<file path="config.mk">
export PLATFORM = asap7
export DESIGN_NAME = hazard_ctrl
export DESIGN_NICKNAME = d
export VERILOG_FILES = /design/src/rtl/hazard_ctrl_pkg.sv /design/src/rtl/hazard_ctrl_watchdog.sv /design/src/rtl/hazard_ctrl.sv
export SDC_FILE = /design/constraint.sdc
export NUM_CORES = 1
export LEC_CHECK = 0
export CAP_MARGIN = 30
export CORE_ASPECT_RATIO = 0.9
export CORE_MARGIN = 1.5
export CORE_UTILIZATION = 35
export CORNER = TC
export CTS_CLUSTER_DIAMETER = 10
export DETAILED_ROUTE_END_ITERATION = 8
export DONT_BUFFER_PORTS = 1
export PLACE_DENSITY = 0.63
export SYNTH_ARGS = -nofsm -noshare
export SYNTH_HDL_FRONTEND = slang
export SYNTH_SLANG_ARGS = --single-unit
</file>
<file path="constraint.sdc">
# times in ps, capacitances in fF
create_clock -name clk_i -period 220 [get_ports clk_i]
set_clock_uncertainty 5 [all_clocks]
set_input_delay 11 -clock clk_i [delete_from_list [all_inputs] [get_ports clk_i]]
set_output_delay 11 -clock clk_i [all_outputs]
set_load 0.5 [all_outputs]
</file>
<file path="src/rtl/hazard_ctrl_pkg.sv">
// Shared encodings for the pipeline hazard controller: FSM state codes and the
// load-use hazard test.
package hazard_ctrl_pkg;

   localparam logic [1:0] ST_RUN      = 2'd0;
   localparam logic [1:0] ST_MEM_WAIT = 2'd1;
   localparam logic [1:0] ST_ERR      = 2'd2;

   localparam logic [4:0] REG_ZERO = 5'd0;

   // A load targeting $0 never creates a real dependency.
   function automatic logic load_use_hit(
      input logic       ex_memread,
      input logic [4:0] ex_rt,
      input logic [4:0] id_rs,
      input logic [4:0] id_rt
   );
      return ex_memread && (ex_rt != REG_ZERO) && ((ex_rt == id_rs) || (ex_rt == id_rt));
   endfunction

endpackage

</file>
<file path="src/rtl/hazard_ctrl_watchdog.sv">
// Memory-wait watchdog: counts stalled MEM_WAIT cycles and flags the cycle in
// which the count would reach MEM_TIMEOUT.
module mem_watchdog #(
   parameter int MEM_TIMEOUT = 64,
   parameter int CNT_W       = 7
) (
   input  logic clk_i,
   input  logic rst_i,
   input  logic inc_i,
   input  logic clr_i,
   output logic expired_o
);

   localparam logic [CNT_W-1:0] CNT_ONE = CNT_W'(1);
   localparam logic [CNT_W-1:0] CNT_TC  = CNT_W'(MEM_TIMEOUT - 1);

   logic [CNT_W-1:0] cnt;

   always_ff @(posedge clk_i or negedge rst_i) begin
      if (!rst_i) begin
         cnt <= '0;
      end else if (clr_i) begin
         cnt <= '0;
      end else if (inc_i) begin
         cnt <= cnt + CNT_ONE;
      end
   end

   // Expires in the cycle whose increment would land on MEM_TIMEOUT.
   assign expired_o = inc_i && (cnt == CNT_TC);

endmodule

</file>
<file path="src/rtl/hazard_ctrl.sv">
// Pipeline hazard/sequencing controller for the 5-stage core.
// Optional performance counters are built when HAZARD_PERF_CNT_EN is defined.
//
// state       | meaning
// ST_RUN      | pipeline flows; load-use bubbles and branch flushes apply
// ST_MEM_WAIT | MEM access outstanding, whole pipeline frozen, watchdog runs
// ST_ERR      | memory timeout, pipeline frozen until reset, err_o high
module hazard_ctrl
   import hazard_ctrl_pkg::*;
#(
   parameter int MEM_TIMEOUT = 64,
   parameter int CNT_W       = 7
) (
   input  logic        clk_i,
   input  logic        rst_i,
   input  logic [4:0]  id_rs_i,
   input  logic [4:0]  id_rt_i,
   input  logic        ex_memread_i,
   input  logic [4:0]  ex_rt_i,
   input  logic        id_branch_taken_i,
   input  logic        mem_access_i,
   input  logic        mem_ready_i,
   output logic        pc_write_o,
   output logic        ifid_write_o,
   output logic        ifid_flush_o,
   output logic        idex_bubble_o,
   output logic        pipe_stall_o,
   output logic        err_o,
   output logic [31:0] perf_stall_cnt_o,
   output logic [31:0] perf_flush_cnt_o
);

   logic [1:0] state;
   logic [1:0] state_nxt;
   logic       wd_expired;
   logic       mem_stall;
   logic       load_use;
   logic       br_flush;

   always_comb begin
      state_nxt = state;
      case (state)
         ST_RUN:      if (mem_access_i && !mem_ready_i) state_nxt = ST_MEM_WAIT;
         ST_MEM_WAIT: if (mem_ready_i)                  state_nxt = ST_RUN;
                      else if (wd_expired)              state_nxt = ST_ERR;
         ST_ERR:      state_nxt = ST_ERR;
         default:     state_nxt = ST_RUN;
      endcase
   end

   always_ff @(posedge clk_i or negedge rst_i) begin
      if (!rst_i) state <= ST_RUN;
      else        state <= state_nxt;
   end

   mem_watchdog #(
      .MEM_TIMEOUT (MEM_TIMEOUT),
      .CNT_W       (CNT_W)
   ) u_watchdog (
      .clk_i     (clk_i),
      .rst_i     (rst_i),
      .inc_i     (state == ST_MEM_WAIT),
      .clr_i     (state_nxt == ST_RUN),
      .expired_o (wd_expired)
   );

   // Priority: memory stall masks load-use, load-use masks the branch flush.
   assign mem_stall = (state != ST_RUN) || (mem_access_i && !mem_ready_i);
   assign load_use  = !mem_stall && load_use_hit(ex_memread_i, ex_rt_i, id_rs_i, id_rt_i);
   assign br_flush  = !mem_stall && !load_use && id_branch_taken_i;

   always_comb begin
      pc_write_o    = 1'b1;
      ifid_write_o  = 1'b1;
      ifid_flush_o  = 1'b0;
      idex_bubble_o = 1'b0;
      pipe_stall_o  = 1'b0;
      if (rst_i) begin
         if (mem_stall) begin
            pc_write_o   = 1'b0;
            ifid_write_o = 1'b0;
            pipe_stall_o = 1'b1;
         end else if (load_use) begin
            pc_write_o    = 1'b0;
            ifid_write_o  = 1'b0;
            idex_bubble_o = 1'b1;
         end else if (br_flush) begin
            ifid_flush_o = 1'b1;
         end
      end
   end

   assign err_o = (state == ST_ERR);

`ifdef HAZARD_PERF_CNT_EN
   logic [31:0] stall_cnt;
   logic [31:0] flush_cnt;

   always_ff @(posedge clk_i or negedge rst_i) begin
      if (!rst_i) begin
         stall_cnt <= '0;
         flush_cnt <= '0;
      end else begin
         if (mem_stall || load_use) stall_cnt <= stall_cnt + 32'd1;
         if (br_flush)              flush_cnt <= flush_cnt + 32'd1;
      end
   end

   assign perf_stall_cnt_o = stall_cnt;
   assign perf_flush_cnt_o = flush_cnt;
`else
   assign perf_stall_cnt_o = 32'd0;
   assign perf_flush_cnt_o = 32'd0;
`endif

endmodule
</file>
## Yosys cells after proc, flatten, opt, wreduce, memory -nomap -nowiden

Index checks and enable logic that the tools add are counted.

| storage, ports and cells | value |
|---|---|
| input port bits | 21 |
| word-level logic and storage cells | 43 |
| output and inout bits | 70 |
| bits in registers | 9 |

| cells by class | value |
|---|---|
| add/sub/neg operators | 1 |
| mux-type cells | 18 |
| equality and inequality tests | 5 |
| reductions and logical operators | 17 |

Operators by type and width:

| operator | count |
|---|---|
| 7-bit 2-to-1 mux | 2 |
| 1-bit 2-to-1 mux | 12 |
| 5-bit == test | 2 |
| 7-bit by 1-bit adder with 7-bit output, second input constant | 1 |
| 7-bit by 6-bit == test with 1-bit output, second input constant | 1 |
| 1-bit logical AND | 7 |
| 2-bit 2-to-1 mux | 3 |
| 2-bit case mux with 3 select lines | 1 |
| 5-bit nonzero test | 1 |
| 2-bit zero test | 2 |
| 2-bit nonzero test | 2 |
| 1-bit zero test | 3 |
| 2-bit by 1-bit == test with 1-bit output, second input constant | 1 |
| 2-bit == test, second input constant | 1 |
| 1-bit logical OR | 2 |

## Depth between registers and ports, before layout

Gate-level depths: netlist of the first run.

| depth | value |
|---|---|
| word-level depth | 12 |
| gate-level depth with buffers | 5 |
| mapped depth without buffers | 4 |

## By module

A second synthesis of the first run with hierarchy kept.

| unflattened totals | value |
|---|---|
| cells, all modules | 150 |
| area, all modules | 15.615 µm² |

Modules (own cells, without submodules):

| module | sequential area each (µm²) | instances | area an instance (µm²) | cells each |
|---|---|---|---|---|
| hazard_ctrl | 0.758 | 1 | 9.244 | 102 |
| mem_watchdog | 2.654 | 1 | 6.371 | 48 |

## Worst setup path after synthesis of the first run

Ideal clock, no wire load.

| path | value |
|---|---|
| path type | reg-to-reg |
| start | register u_watchdog.cnt[2] |
| end | register state[1] |
| setup time | 26.9 ps |
| slack | -9.3 ps |
| required time | 188.1 ps |
| buffers on the path | 0 |
| cell stages (with the launch flop) | 5 |
| arrival | 197.4 ps |
| clock period less this slack | 229.3 ps |
| path through | DFFASRHQNx1 -> OR4x1 -> OR3x1 -> OR4x1 -> OAI21x1 |

| on the way | value |
|---|---|
| cells in the longest elaborated chain, start to end | 5 |

Ends and longest elaborated chain:

| element | RTL line | RTL |
|---|---|---|
| start: declaration | hazard_ctrl_watchdog.sv:17 | `logic [CNT_W-1:0] cnt;` |
| start signal: assignment | hazard_ctrl_watchdog.sv:25 | `cnt <= cnt + CNT_ONE;` |
| 7-bit by 6-bit == test with 1-bit output | hazard_ctrl_watchdog.sv:30 | `assign expired_o = inc_i && (cnt == CNT_TC);` |
| 1-bit logical AND | hazard_ctrl_watchdog.sv:30 |  |
| 2-bit 2-to-1 mux | hazard_ctrl.sv:45 | `else if (wd_expired) state_nxt = ST_ERR;` |
| 2-bit 2-to-1 mux | hazard_ctrl.sv:44 | `ST_MEM_WAIT: if (mem_ready_i) state_nxt = ST_RUN;` |
| 2-bit case mux with 3 select lines | hazard_ctrl.sv:42 | `case (state)` |
| net state_nxt[1] | hazard_ctrl.sv:34 | `logic [1:0] state_nxt;` |
| end signal: assignment | hazard_ctrl.sv:53 | `else state <= state_nxt;` |
| end: declaration | hazard_ctrl.sv:33 | `logic [1:0] state;` |

The timed path passes the listed nets, and every way through them passes these cells.
A chain may end at the register's enable or synchronous reset.

## Worst setup path after layout of the first run

| path | value |
|---|---|
| start | register state[0] |
| end | register u_watchdog.cnt[5] |

| on the way | value |
|---|---|
| cells in the longest elaborated chain, start to end | 7 |
| elaborated cells between the ends (all ways) | 11 |
| those cells by class | eq/ne (2); mux (5); reduce/logical (4) |

Ends and longest elaborated chain:

| element | RTL line | RTL |
|---|---|---|
| 2-bit by 1-bit == test with 1-bit output | hazard_ctrl.sv:42, hazard_ctrl.sv:62 |  |
| 1-bit logical AND | hazard_ctrl_watchdog.sv:30 |  |
| 2-bit 2-to-1 mux | hazard_ctrl.sv:45 |  |
| 2-bit 2-to-1 mux | hazard_ctrl.sv:44 |  |
| 2-bit case mux with 3 select lines | hazard_ctrl.sv:42 |  |
| 2-bit zero test | hazard_ctrl.sv:63 | `.clr_i (state_nxt == ST_RUN),` |
| 7-bit 2-to-1 mux or 2-bit nonzero test (tied branches) | n/a |  |

Several ways; a longest one is shown, not always the timed one.

==> results of run 1 <==
==> worst min-delay path, delay by kind of cell <==
| kind | cells | cell delay (ps) |
|---|---|---|
| buffers and inverters | 2 | 29 |
| AND/OR/NAND/NOR | 1 | 17 |
| AO/OA/AOI/OAI | 1 | 8 |
==> routing by layer <==
| metal | track usage | vias to the layer above | part of all wire |
|---|---|---|---|
| M7 | 0 | - | 0 |
| M4 | 0.0314 | 53 | 0.12 |
| M5 | 0.0446 | 0 | 0.18 |
| M3 | 0.0710 | 113 | 0.35 |
| M6 | 0 | 0 | 0 |
| M1 | - | 350 | - |
| M2 | 0.0864 | 471 | 0.35 |
==> flip-flops by register name, indices dropped and copies added, names as in the netlist <==
register and count:
state 2, u_watchdog.cnt 7
==> per-stage QoR <==
stage | setup slack (ps) | util
after floorplan | -6.97 | -
after global placement | -0.870 | 0.379
after detailed placement | -7.12 | 0.379
after CTS | -0.282 | 0.414
after global routing | -7.89 | 0.422
final | -1.60 | 0.422
==> synthesized netlist by cell type, types with 2 or more instances <==
library cell,number
BUFx2,66
AND2x2,4
NAND2x1,5
AND5x1,2
OR3x1,4
INVx1,5
OR4x1,4
OR2x2,2
DFFASRHQNx1,9
OA211x2,2
OAI21x1,4
AND3x1,5
XNOR2x2,10
==> final cells by class <==
class	count	area [um2]	area share
tie cells	73	3.19	0.199
flip-flops and latches	9	3.41	0.213
clock buffers	4	0.292	0.0182
well taps	42	1.22	0.0764
inverters	5	0.233	0.0145
multi-input cells	50	5.74	0.358
repair buffers	22	1.94	0.121
==> placed cells by master (no fill, tap or decap), types with 2 or more instances in the layout <==
cell type    count
AND2x2           4
AND3x1           5
AND5x1           2
BUFx2           11
BUFx3           13
BUFx6f           2
DFFASRHQNx1      9
INVx1            4
NAND2x1          5
OA211x2          2
OAI21x1          4
OR2x2            2
OR3x1            4
OR4x1            4
TIEHIx1          9
TIELOx1         64
XNOR2x2         10
==> where the power goes <==
part / internal [W] / switching, W / total (W)
clock: 0.0000184 / 0.0000169 / 0.0000352
sequential: 0.0000276 / 0 / 0.0000276
combinational: 0.00000938 / 0.00000969 / 0.0000191
==> what timing repair did <==
item                       in CTS  in global routing
setup buffers                   5                  3
hold buffers                    7                  0
resized for setup               1                  2
pin swaps                       2                  3
hold endpoints to repair       11                  0
setup endpoints to repair      10                  8
==> how the worst max path moves through the flow <==
| stage | end | slack, ps | cells past startpoint |
|---|---|---|---|
| CTS | u_watchdog.cnt[5] | -0.3 | 5 |
| finish | u_watchdog.cnt[5] | -2 | 5 |
| floorplan | state[1] | -7 | 4 |
| global route | u_watchdog.cnt[6] | -8 | 5 |
| detailed placement | u_watchdog.cnt[4] | -7 | 4 |
| global placement | u_watchdog.cnt[2] | -0.9 | 4 |
==> cells by family (layout without fill, tap and decap cells) <==
logic type      after synthesis  count (layout)
flops                         9               9
buf+inv                      71              31
xor+xnor                     12              12
other cells                   2              73
simple gates                 30              30
compound gates                8               8
==> run summary, run 1 <==
status -> complete, but fails checks
failing checks -> setup timing
Synth Area per Inst -> 0.108 um2
pin count of the biggest net entering global routing -> 10
fin crit share -> 1.01
Yosys top cell by area -> BUFx2
Rel. slew slack -> 0.852
HP Class -> primary input to register
largest cells by area after synthesis -> BUFx2 (34%), DFFASRHQNx1 (24%), XNOR2x2 (11%), OAI21x1 (3.3%), AND3x1 (3.1%)
number of buffers and inverters on the critical path -> 2
first-pass GRT wire length -> 511 um
Worst setup EP type -> register
Final Hold Fails -> 0
area growth from synthesis to layout -> 12.5%
die height -> 9.06 um
Leak -> 11.6 nW
Placed Cells -> 186
Yosys warnings -> 1
Initial DRC Count -> 27
Fmax -> 4510 MHz
Worst-Skew Late Latency -> 39 ps
slowest stage delay, CP -> 75 ps
WHS -> 6.20 ps
CP cell instances -> BUFx6f -> BUFx3 -> OR4x1 -> NAND2x1 -> AND3x1
unrepaired setup endpoints after global routing -> yes
via count -> 987
max_cap viols -> 0
Post-DP HPWL -> 293 um
Critical Path Source Type -> register
RD Place Congestion -> 0.488
Synth Instances -> 132
CTS buffer count -> 3
synth unique cells -> 23
xor and xnor area share after synthesis -> 0.136
num rows -> 21
post-place instance area -> 14.4 um2
Synth top area share -> 0.337
Core Area -> 38.0 um2
Seq/Total Area, Yosys -> 0.239
post-route ant nets -> 0
clock buffer depth -> 2
Worst Path Max Fanout -> 5
starting density of the core -> 0.376
Die X-Extent -> 9.73 um
first-pass iteration count of the detailed router -> 3
Slew @ Worst Pin -> 47.2 ps
DRC errors left -> 0
Pins Over Slew Limit -> 0
vias per inst -> 4.81
crit path DAT -> 238 ps
FILL cells -> 223
Compound-Gate Fraction of Synth Area -> 0.0624
root buffer cell -> BUFx2
Simple-Gate Fraction of Synth Area -> 0.203
total congestion overflow -> 0
Critical R2R Launch -> state[0]
cell family with the largest share of critical-path delay -> simple AND/OR/NAND/NOR gates
Critical Setup Path Class -> register to register
Design Power -> 0.0000819 W
Total Nets Final -> 185
crit path from -> state[0]
DR WL M3 -> 118 um
number of global-route vias before repair -> 1,002
Worst-path clk slew -> 18 ps
share of cells above drive strength 1 -> 0.307
peak supply drop -> 1860 uV
hold_sp -> mem_ready_i
min Tclk post-route -> 222 ps
setup_tns -> -3.30 ps
per-cell routed wire length -> 1.64 um
Syn Std Cell Area -> 14.3 um2
H-tree Lvls -> 1
Top FF cell, synth -> DFFASRHQNx1
pwr dens -> 5110 nW/um2
FF-to-FF End -> u_watchdog.cnt[5]
Non-Filler Instances -> 205
Async S/R FF share, synth -> 1.00
M4 Wirelength -> 41 um
#FFs+latches synth -> 9
slowest CP cell -> DFFASRHQNx1
CTS tree -> done
DIE AREA -> 88.1 um2
worst hold endpoint -> state[1]
# setup viols final -> 3
CTS Sinks -> 9
Ant. Diodes -> 0
Total Routed Length -> 336 um
# IOs -> 91
Port Buffer Count -> 0
Req. time, crit path -> 236 ps
Adder-Cell Fraction of Synth Area -> 0
fin area -> 16.0 um2
setup ws final -> -1.60 ps
Total GRT Usage -> 0.0462
main combinational cell family by area after synthesis -> buffers and inverters
reg2reg setup slack -> -2 ps
wire length on M2 -> 116 um
Worst Reg2Reg Path Length in Cells -> 5
hold path depth -> 4
Power figures use the tool's default switching activity.
==> inputs of run 2 (changes only) <==
--- a/config.mk
+++ b/config.mk
@@ -10,10 +10,12 @@
 export CORE_MARGIN = 1.5
 export CORE_UTILIZATION = 35
 export CORNER = TC
+export CTS_BUF_LIST = BUFx16f_ASAP7_75t_R
 export CTS_CLUSTER_DIAMETER = 10
 export DETAILED_ROUTE_END_ITERATION = 8
 export DONT_BUFFER_PORTS = 1
 export PLACE_DENSITY = 0.63
+export RECOVER_POWER = 100
 export SYNTH_ARGS = -nofsm -noshare
 export SYNTH_HDL_FRONTEND = slang
 export SYNTH_SLANG_ARGS = --single-unit
==> run summary, run 2 (synthesized netlist as in run 1, its figures left out) <==
fin area -> 16.0 um2
Critical Setup Path Class -> register to register
Total Routed Length -> 334 um
Total Nets Final -> 177
Leak -> 11.2 nW
crit path DAT -> 229 ps
vias per inst -> 4.84
die height -> 9.06 um
DIE AREA -> 88.1 um2
Initial DRC Count -> 8
pwr dens -> 10,400 nW/um2
most common cell after layout, fill and taps aside -> TIELOx1
most frequent cells in the layout -> TIELOx1 (64), XNOR2x2 (10), DFFASRHQNx1 (9), TIEHIx1 (9), BUFx3 (7)
Post-DP HPWL -> 293 um
Top reg by flops -> u_watchdog.cnt
CTS tree -> done
Worst-path clk slew -> 8 ps
Comb pwr share -> 0.111
internal cell power -> 0.000132 W
Pins Over Slew Limit -> 0
first-pass iteration count of the detailed router -> 2
clock buffer depth -> 2
first-pass GRT wire length -> 511 um
via count -> 953
num rows -> 21
total net switching power -> 0.0000354 W
Final Hold Fails -> 0
Worst-Skew Late Latency -> 35 ps
DRC errors left -> 0
Die X-Extent -> 9.73 um
share of cells above drive strength 1 -> 0.258
unrepaired setup endpoints after global routing -> yes
min Tclk post-route -> 219 ps
peak supply drop -> 4090 uV
area growth from synthesis to layout -> 12.2%
Req. time, crit path -> 230 ps
Critical Path Source Type -> register
Design Power -> 0.000167 W
max_cap viols -> 0
# setup viols final -> 0
Rel. slew slack -> 0.869
post-place instance area -> 14.4 um2
Sw Share -> 0.212
Total GRT Usage -> 0.0464
number of global-route vias before repair -> 970
Port Buffer Count -> 0
root buffer cell -> BUFx16f
Fmax -> 4570 MHz
Core Area -> 38.0 um2
sequential fraction of design power -> 0.168
# IOs -> 91
total congestion overflow -> 0
Placed Cells -> 186
Slew @ Worst Pin -> 41.9 ps
max reg flops -> 7
pin count of the biggest net entering global routing -> 10
per-cell routed wire length -> 1.70 um
RD Place Congestion -> 0.488
Worst setup EP type -> register
CTS Sinks -> 9
setup_tns -> 0 ps
clock share of power -> 0.722
biggest regs -> u_watchdog.cnt x7, state x2
fin crit share -> 0.995
CTS buffer count -> 3
Ant. Diodes -> 0
Non-Filler Instances -> 197
Worst Path Max Fanout -> 3
starting density of the core -> 0.376
H-tree Lvls -> 1
HP Class -> primary input to asynchronous set/reset pin
Final Util -> 0.421
status -> complete, no violations
post-route ant nets -> 0
run 2: changes by cell type in the layout (fill, tap and decap cells not counted):
cell / delta
BUFx16f: +3
BUFx2: -5
BUFx3: -6
BUFx6f: -1
INVx1: +2
INVx2: -1
run 2: power groups by stage:
stage	logic (W)	registers, W	clock network, W
after detailed placement	0.0000147	0.0000284	0
after global routing	0.0000208	0.0000280	0.000124
final	0.0000185	0.0000280	0.000121
after global placement	0.0000145	0.0000284	0
after CTS	0.0000172	0.0000280	0.000122
after floorplan	0.0000330	0.0000284	0
run 2: area by class of cell:
class                           instances  area (um2)
Clock buffer                            3       0.962
Fill cell                             215        22.0
Inverter                                5       0.219
Multi-Input combinational cell         50        5.74
Sequential cell                         9        3.41
Tap cell                               42        1.22
Timing Repair Buffer                   14        1.20
Tie cell                               73        3.19
Clock inverter                          1      0.0437
run 2: worst paths after layout:
path | to | from | cells past startpoint | slack [ps]
worst max-delay path | state[1] | u_watchdog.cnt[2] | 4 | 1
worst max register to register | state[1] | u_watchdog.cnt[2] | 4 | 1
max in group asynchronous | u_watchdog.cnt[2] | rst_i | 3 | 193
worst min-delay path | u_watchdog.cnt[1] | rst_i | 3 | 4
worst min register to register | u_watchdog.cnt[1] | u_watchdog.cnt[1] | 2 | 65
min in group clk_i | state[0] | mem_access_i | 2 | 6
run 2: per-layer routing:
| metal | up-vias | share of wire | global-route usage | routed length, um |
|---|---|---|---|---|
| M1 | 334 | - | - | - |
| M2 | 455 | 0.34 | 0.0879 | 115 |
| M3 | 110 | 0.35 | 0.0710 | 117 |
| M4 | 54 | 0.13 | 0.0287 | 43 |
| M5 | 0 | 0.18 | 0.0471 | 59 |
| M6 | 0 | 0 | 0 | 0 |
| M7 | - | 0 | 0 | 0 |
run 2: per-stage QoR:
stage          hold slack (ps)  setup slack, ps
6_report                  4.46             1.13
5_1_grt                   6.60            -2.45
2_1_floorplan            -15.2            -6.97
3_5_place_dp             -14.7            -7.12
3_3_place_gp             -14.8           -0.870
4_1_cts                   5.84             1.91
run 2: worst max-delay path, stage by stage (launching register included):
cell and delay [ps]:
DFFASRHQNx1 64, OR4x1 45, OR3x1 34, OR4x1 41, OAI21x1 10
run 2: what timing repair did:
action	in CTS	in global routing
gates resized for setup	0	1
setup buffers	2	0
endpoints found under the setup margin	7	3
pin swaps	0	1
hold buffers	5	0
hold endpoints to repair	10	0
==> inputs of run 3 (changes only) <==
--- a/config.mk
+++ b/config.mk
@@ -7,7 +7,7 @@
 export LEC_CHECK = 0
 export CAP_MARGIN = 30
 export CORE_ASPECT_RATIO = 0.9
-export CORE_MARGIN = 1.5
+export CORE_MARGIN = 1
 export CORE_UTILIZATION = 35
 export CORNER = TC
 export CTS_BUF_LIST = BUFx16f_ASAP7_75t_R
@@ -15,7 +15,9 @@
 export DETAILED_ROUTE_END_ITERATION = 8
 export DONT_BUFFER_PORTS = 1
 export PLACE_DENSITY = 0.63
-export RECOVER_POWER = 100
+export RECOVER_POWER = 50
 export SYNTH_ARGS = -nofsm -noshare
 export SYNTH_HDL_FRONTEND = slang
+export SYNTH_HIERARCHICAL = 1
+export SYNTH_MINIMUM_KEEP_SIZE = 0
 export SYNTH_SLANG_ARGS = --single-unit
==> run summary, run 3 <==
most numerous cell in the Yosys netlist -> BUFx2
failing checks -> setup timing
Critical Path Source Type -> register
via count -> 1,067
Post-DP HPWL -> 264 um
Total Nets Final -> 201
first-pass iteration count of the detailed router -> 3
Slew @ Worst Pin -> 43.3 ps
Yosys warnings -> 33
Worst Path Max Fanout -> 6
Die X-Extent -> 9.04 um
root buffer cell -> BUFx16f
first-pass GRT wire length -> 462 um
H-tree Lvls -> 1
HP Class -> primary input to register
CP cell instances -> OR4x1 -> INVx1 -> AND5x1 -> NOR2x1 -> AO21x1 -> AND3x2 -> NOR2x2 -> OR2x2 -> AO31x2 -> AND3x1
Critical Setup Path Class -> register to register
Initial DRC Count -> 16
Top FF cell, synth -> DFFASRHQNx1
WP depth -> 10
Fmax -> 3030 MHz
total congestion overflow -> 0
top cells by count, synth -> BUFx2 (65), INVx1 (13), DFFASRHQNx1 (9), NOR2x1 (9), XOR2x2 (9)
Pins Over Slew Limit -> 0
DRC errors left -> 0
Total Routed Length -> 311 um
Worst-path clk slew -> 8 ps
M4 Wirelength -> 61 um
hold path depth -> 3
Worst setup EP type -> register
Synth Area per Inst -> 0.104 um2
fin area -> 18.1 um2
peak supply drop -> 3910 uV
Syn Std Cell Area -> 15.6 um2
Port Buffer Count -> 0
Worst-Skew Late Latency -> 35 ps
Core Area -> 43.3 um2
Worst Reg2Reg Path Length in Cells -> 10
max reg flops -> 7
starting density of the core -> 0.361
wire length on M2 -> 89 um
# setup viols final -> 9
pwr dens -> 10,300 nW/um2
most frequent cells in the layout -> TIELOx1 (64), BUFx3 (17), INVx1 (13)
#FFs+latches synth -> 9
top sig layer -> M5
pre-CTS setup slack -> -126 ps
min Tclk post-route -> 330 ps
post-place instance area -> 16.5 um2
Async S/R FF share, synth -> 1.00
Synth top area share -> 0.303
num rows -> 23
number of global-route vias before repair -> 1,132
status -> complete, but fails checks
area growth from synthesis to layout -> 16.1%
Req. time, crit path -> 232 ps
CTS tree -> done
cell family with the largest share of critical-path delay -> simple AND/OR/NAND/NOR gates
slowest CP cell -> DFFASRHQNx1
Yosys top cell by area -> BUFx2
synth unique cells -> 28
clock buffer depth -> 2
Non-Filler Instances -> 225
Ant. Diodes -> 0
RD Place Congestion -> 0.483
Seq/Total Area, Yosys -> 0.218
crit path DAT -> 342 ps
Total GRT Usage -> 0.0499
Rel. slew slack -> 0.865
Final Hold Fails -> 0
DR WL M3 -> 115 um
# IOs -> 91
per-cell routed wire length -> 1.38 um
Synth Instances -> 150
Top reg by flops -> u_watchdog/cnt
setup ws final -> -110 ps
die height -> 8.34 um
max_cap viols -> 0
share of cells above drive strength 1 -> 0.291
CTS Sinks -> 9
pin count of the biggest net entering global routing -> 10
vias per inst -> 4.74
number of buffers and inverters on the critical path -> 1
post-route ant nets -> 0
fin crit share -> 1.50
DIE AREA -> 75.4 um2
biggest regs -> u_watchdog/cnt x7, state x2
CTS buffer count -> 3
WHS -> 1.40 ps
largest cells by area after synthesis -> BUFx2 (30%), DFFASRHQNx1 (22%), XOR2x2 (9.2%), NOR2x1 (5.0%), INVx1 (3.6%)
slowest stage delay, CP -> 60 ps
Placed Cells -> 214
Leak -> 12.6 nW
unrepaired setup endpoints after global routing -> yes
FILL cells -> 250
most common cell after layout, fill and taps aside -> TIELOx1
run 3: changes by cell type in the layout (fill, tap and decap cells not counted), moves of 4 or more:
cell,delta
BUFx3,+10
XNOR2x2,-9
XOR2x2,+8
INVx1,+7
NOR2x1,+7
AO21x1,+5
NAND2x1,-4
run 3: per-stage QoR:
step | util | TNS, ps | total power (W)
finish | 0.419 | -739 | 0.000187
global route | 0.419 | -820 | 0.000192
CTS | 0.419 | -739 | 0.000186
detailed placement | 0.381 | -840 | 0.0000618
global placement | 0.381 | -827 | 0.0000618
floorplan | - | -893 | 0.0000770
run 3: what timing repair did:
action | in CTS | in global routing
setup endpoints to repair | 9 | 9
endpoints found under the hold margin | 10 | 0
gates cloned | 0 | 0
hold buffers | 5 | 0
gates resized for setup | 3 | 0
pin swaps | 5 | 1
setup buffers | 2 | 0
run 3: final timing paths:
kind / start / endpoint / slack [ps]
worst max-delay path: u_watchdog/cnt[5] / u_watchdog/cnt[5] / -110
worst min-delay path: mem_ready_i / state[0] / 1
worst max register to register: u_watchdog/cnt[5] / u_watchdog/cnt[5] / -110
worst min register to register: u_watchdog/cnt[5] / u_watchdog/cnt[5] / 79
max in group asynchronous: rst_i / u_watchdog/cnt[1] / 194
min in group asynchronous: rst_i / u_watchdog/cnt[4] / 4
run 3: cell type report:
class / count / area [um2] / share of cell area
multi-input combinational: 58 / 6.74 / 0.372
clock buffer: 3 / 0.962 / 0.0531
tie: 73 / 3.19 / 0.176
sequential: 9 / 3.41 / 0.188
tap: 46 / 1.34 / 0.0740
inverter: 13 / 0.583 / 0.0322
timing repair buffer: 22 / 1.85 / 0.102
clock inverter: 1 / 0.0437 / 0.00241
run 3: where the power goes:
part	internal, W	switching, W
clock	0.0000948	0.0000265
sequential	0.0000288	0.000000510
combinational	0.0000176	0.0000183
total	0.000141	0.0000453
run 3: logic make-up after synthesis:
| family | after synthesis | share of synthesized area |
|---|---|---|
| XOR/XNOR | 11 | 0.114 |
| other | 3 | 0.00840 |
| buffers and inverters | 80 | 0.351 |
| AO/OA/AOI/OAI | 11 | 0.0766 |
| AND/OR/NAND/NOR | 36 | 0.232 |
| flip-flops | 9 | 0.218 |
run 3: worst reg2reg max path, stage delays in order, from the launching register on:
cell,delay [ps]
DFFASRHQNx1,60
OR4x1,46
INVx1,12
AND5x1,40
NOR2x1,12
AO21x1,22
AND3x2,20
NOR2x2,20
OR2x2,29
AO31x2,22
AND3x1,24
run 3: layer usage:
layer | vias up | track usage
M6 | 0 | 0
M4 | 50 | 0.0426
M1 | 401 | -
M2 | 506 | 0.0836
M7 | - | 0
M3 | 110 | 0.0756
M5 | 0 | 0.0528
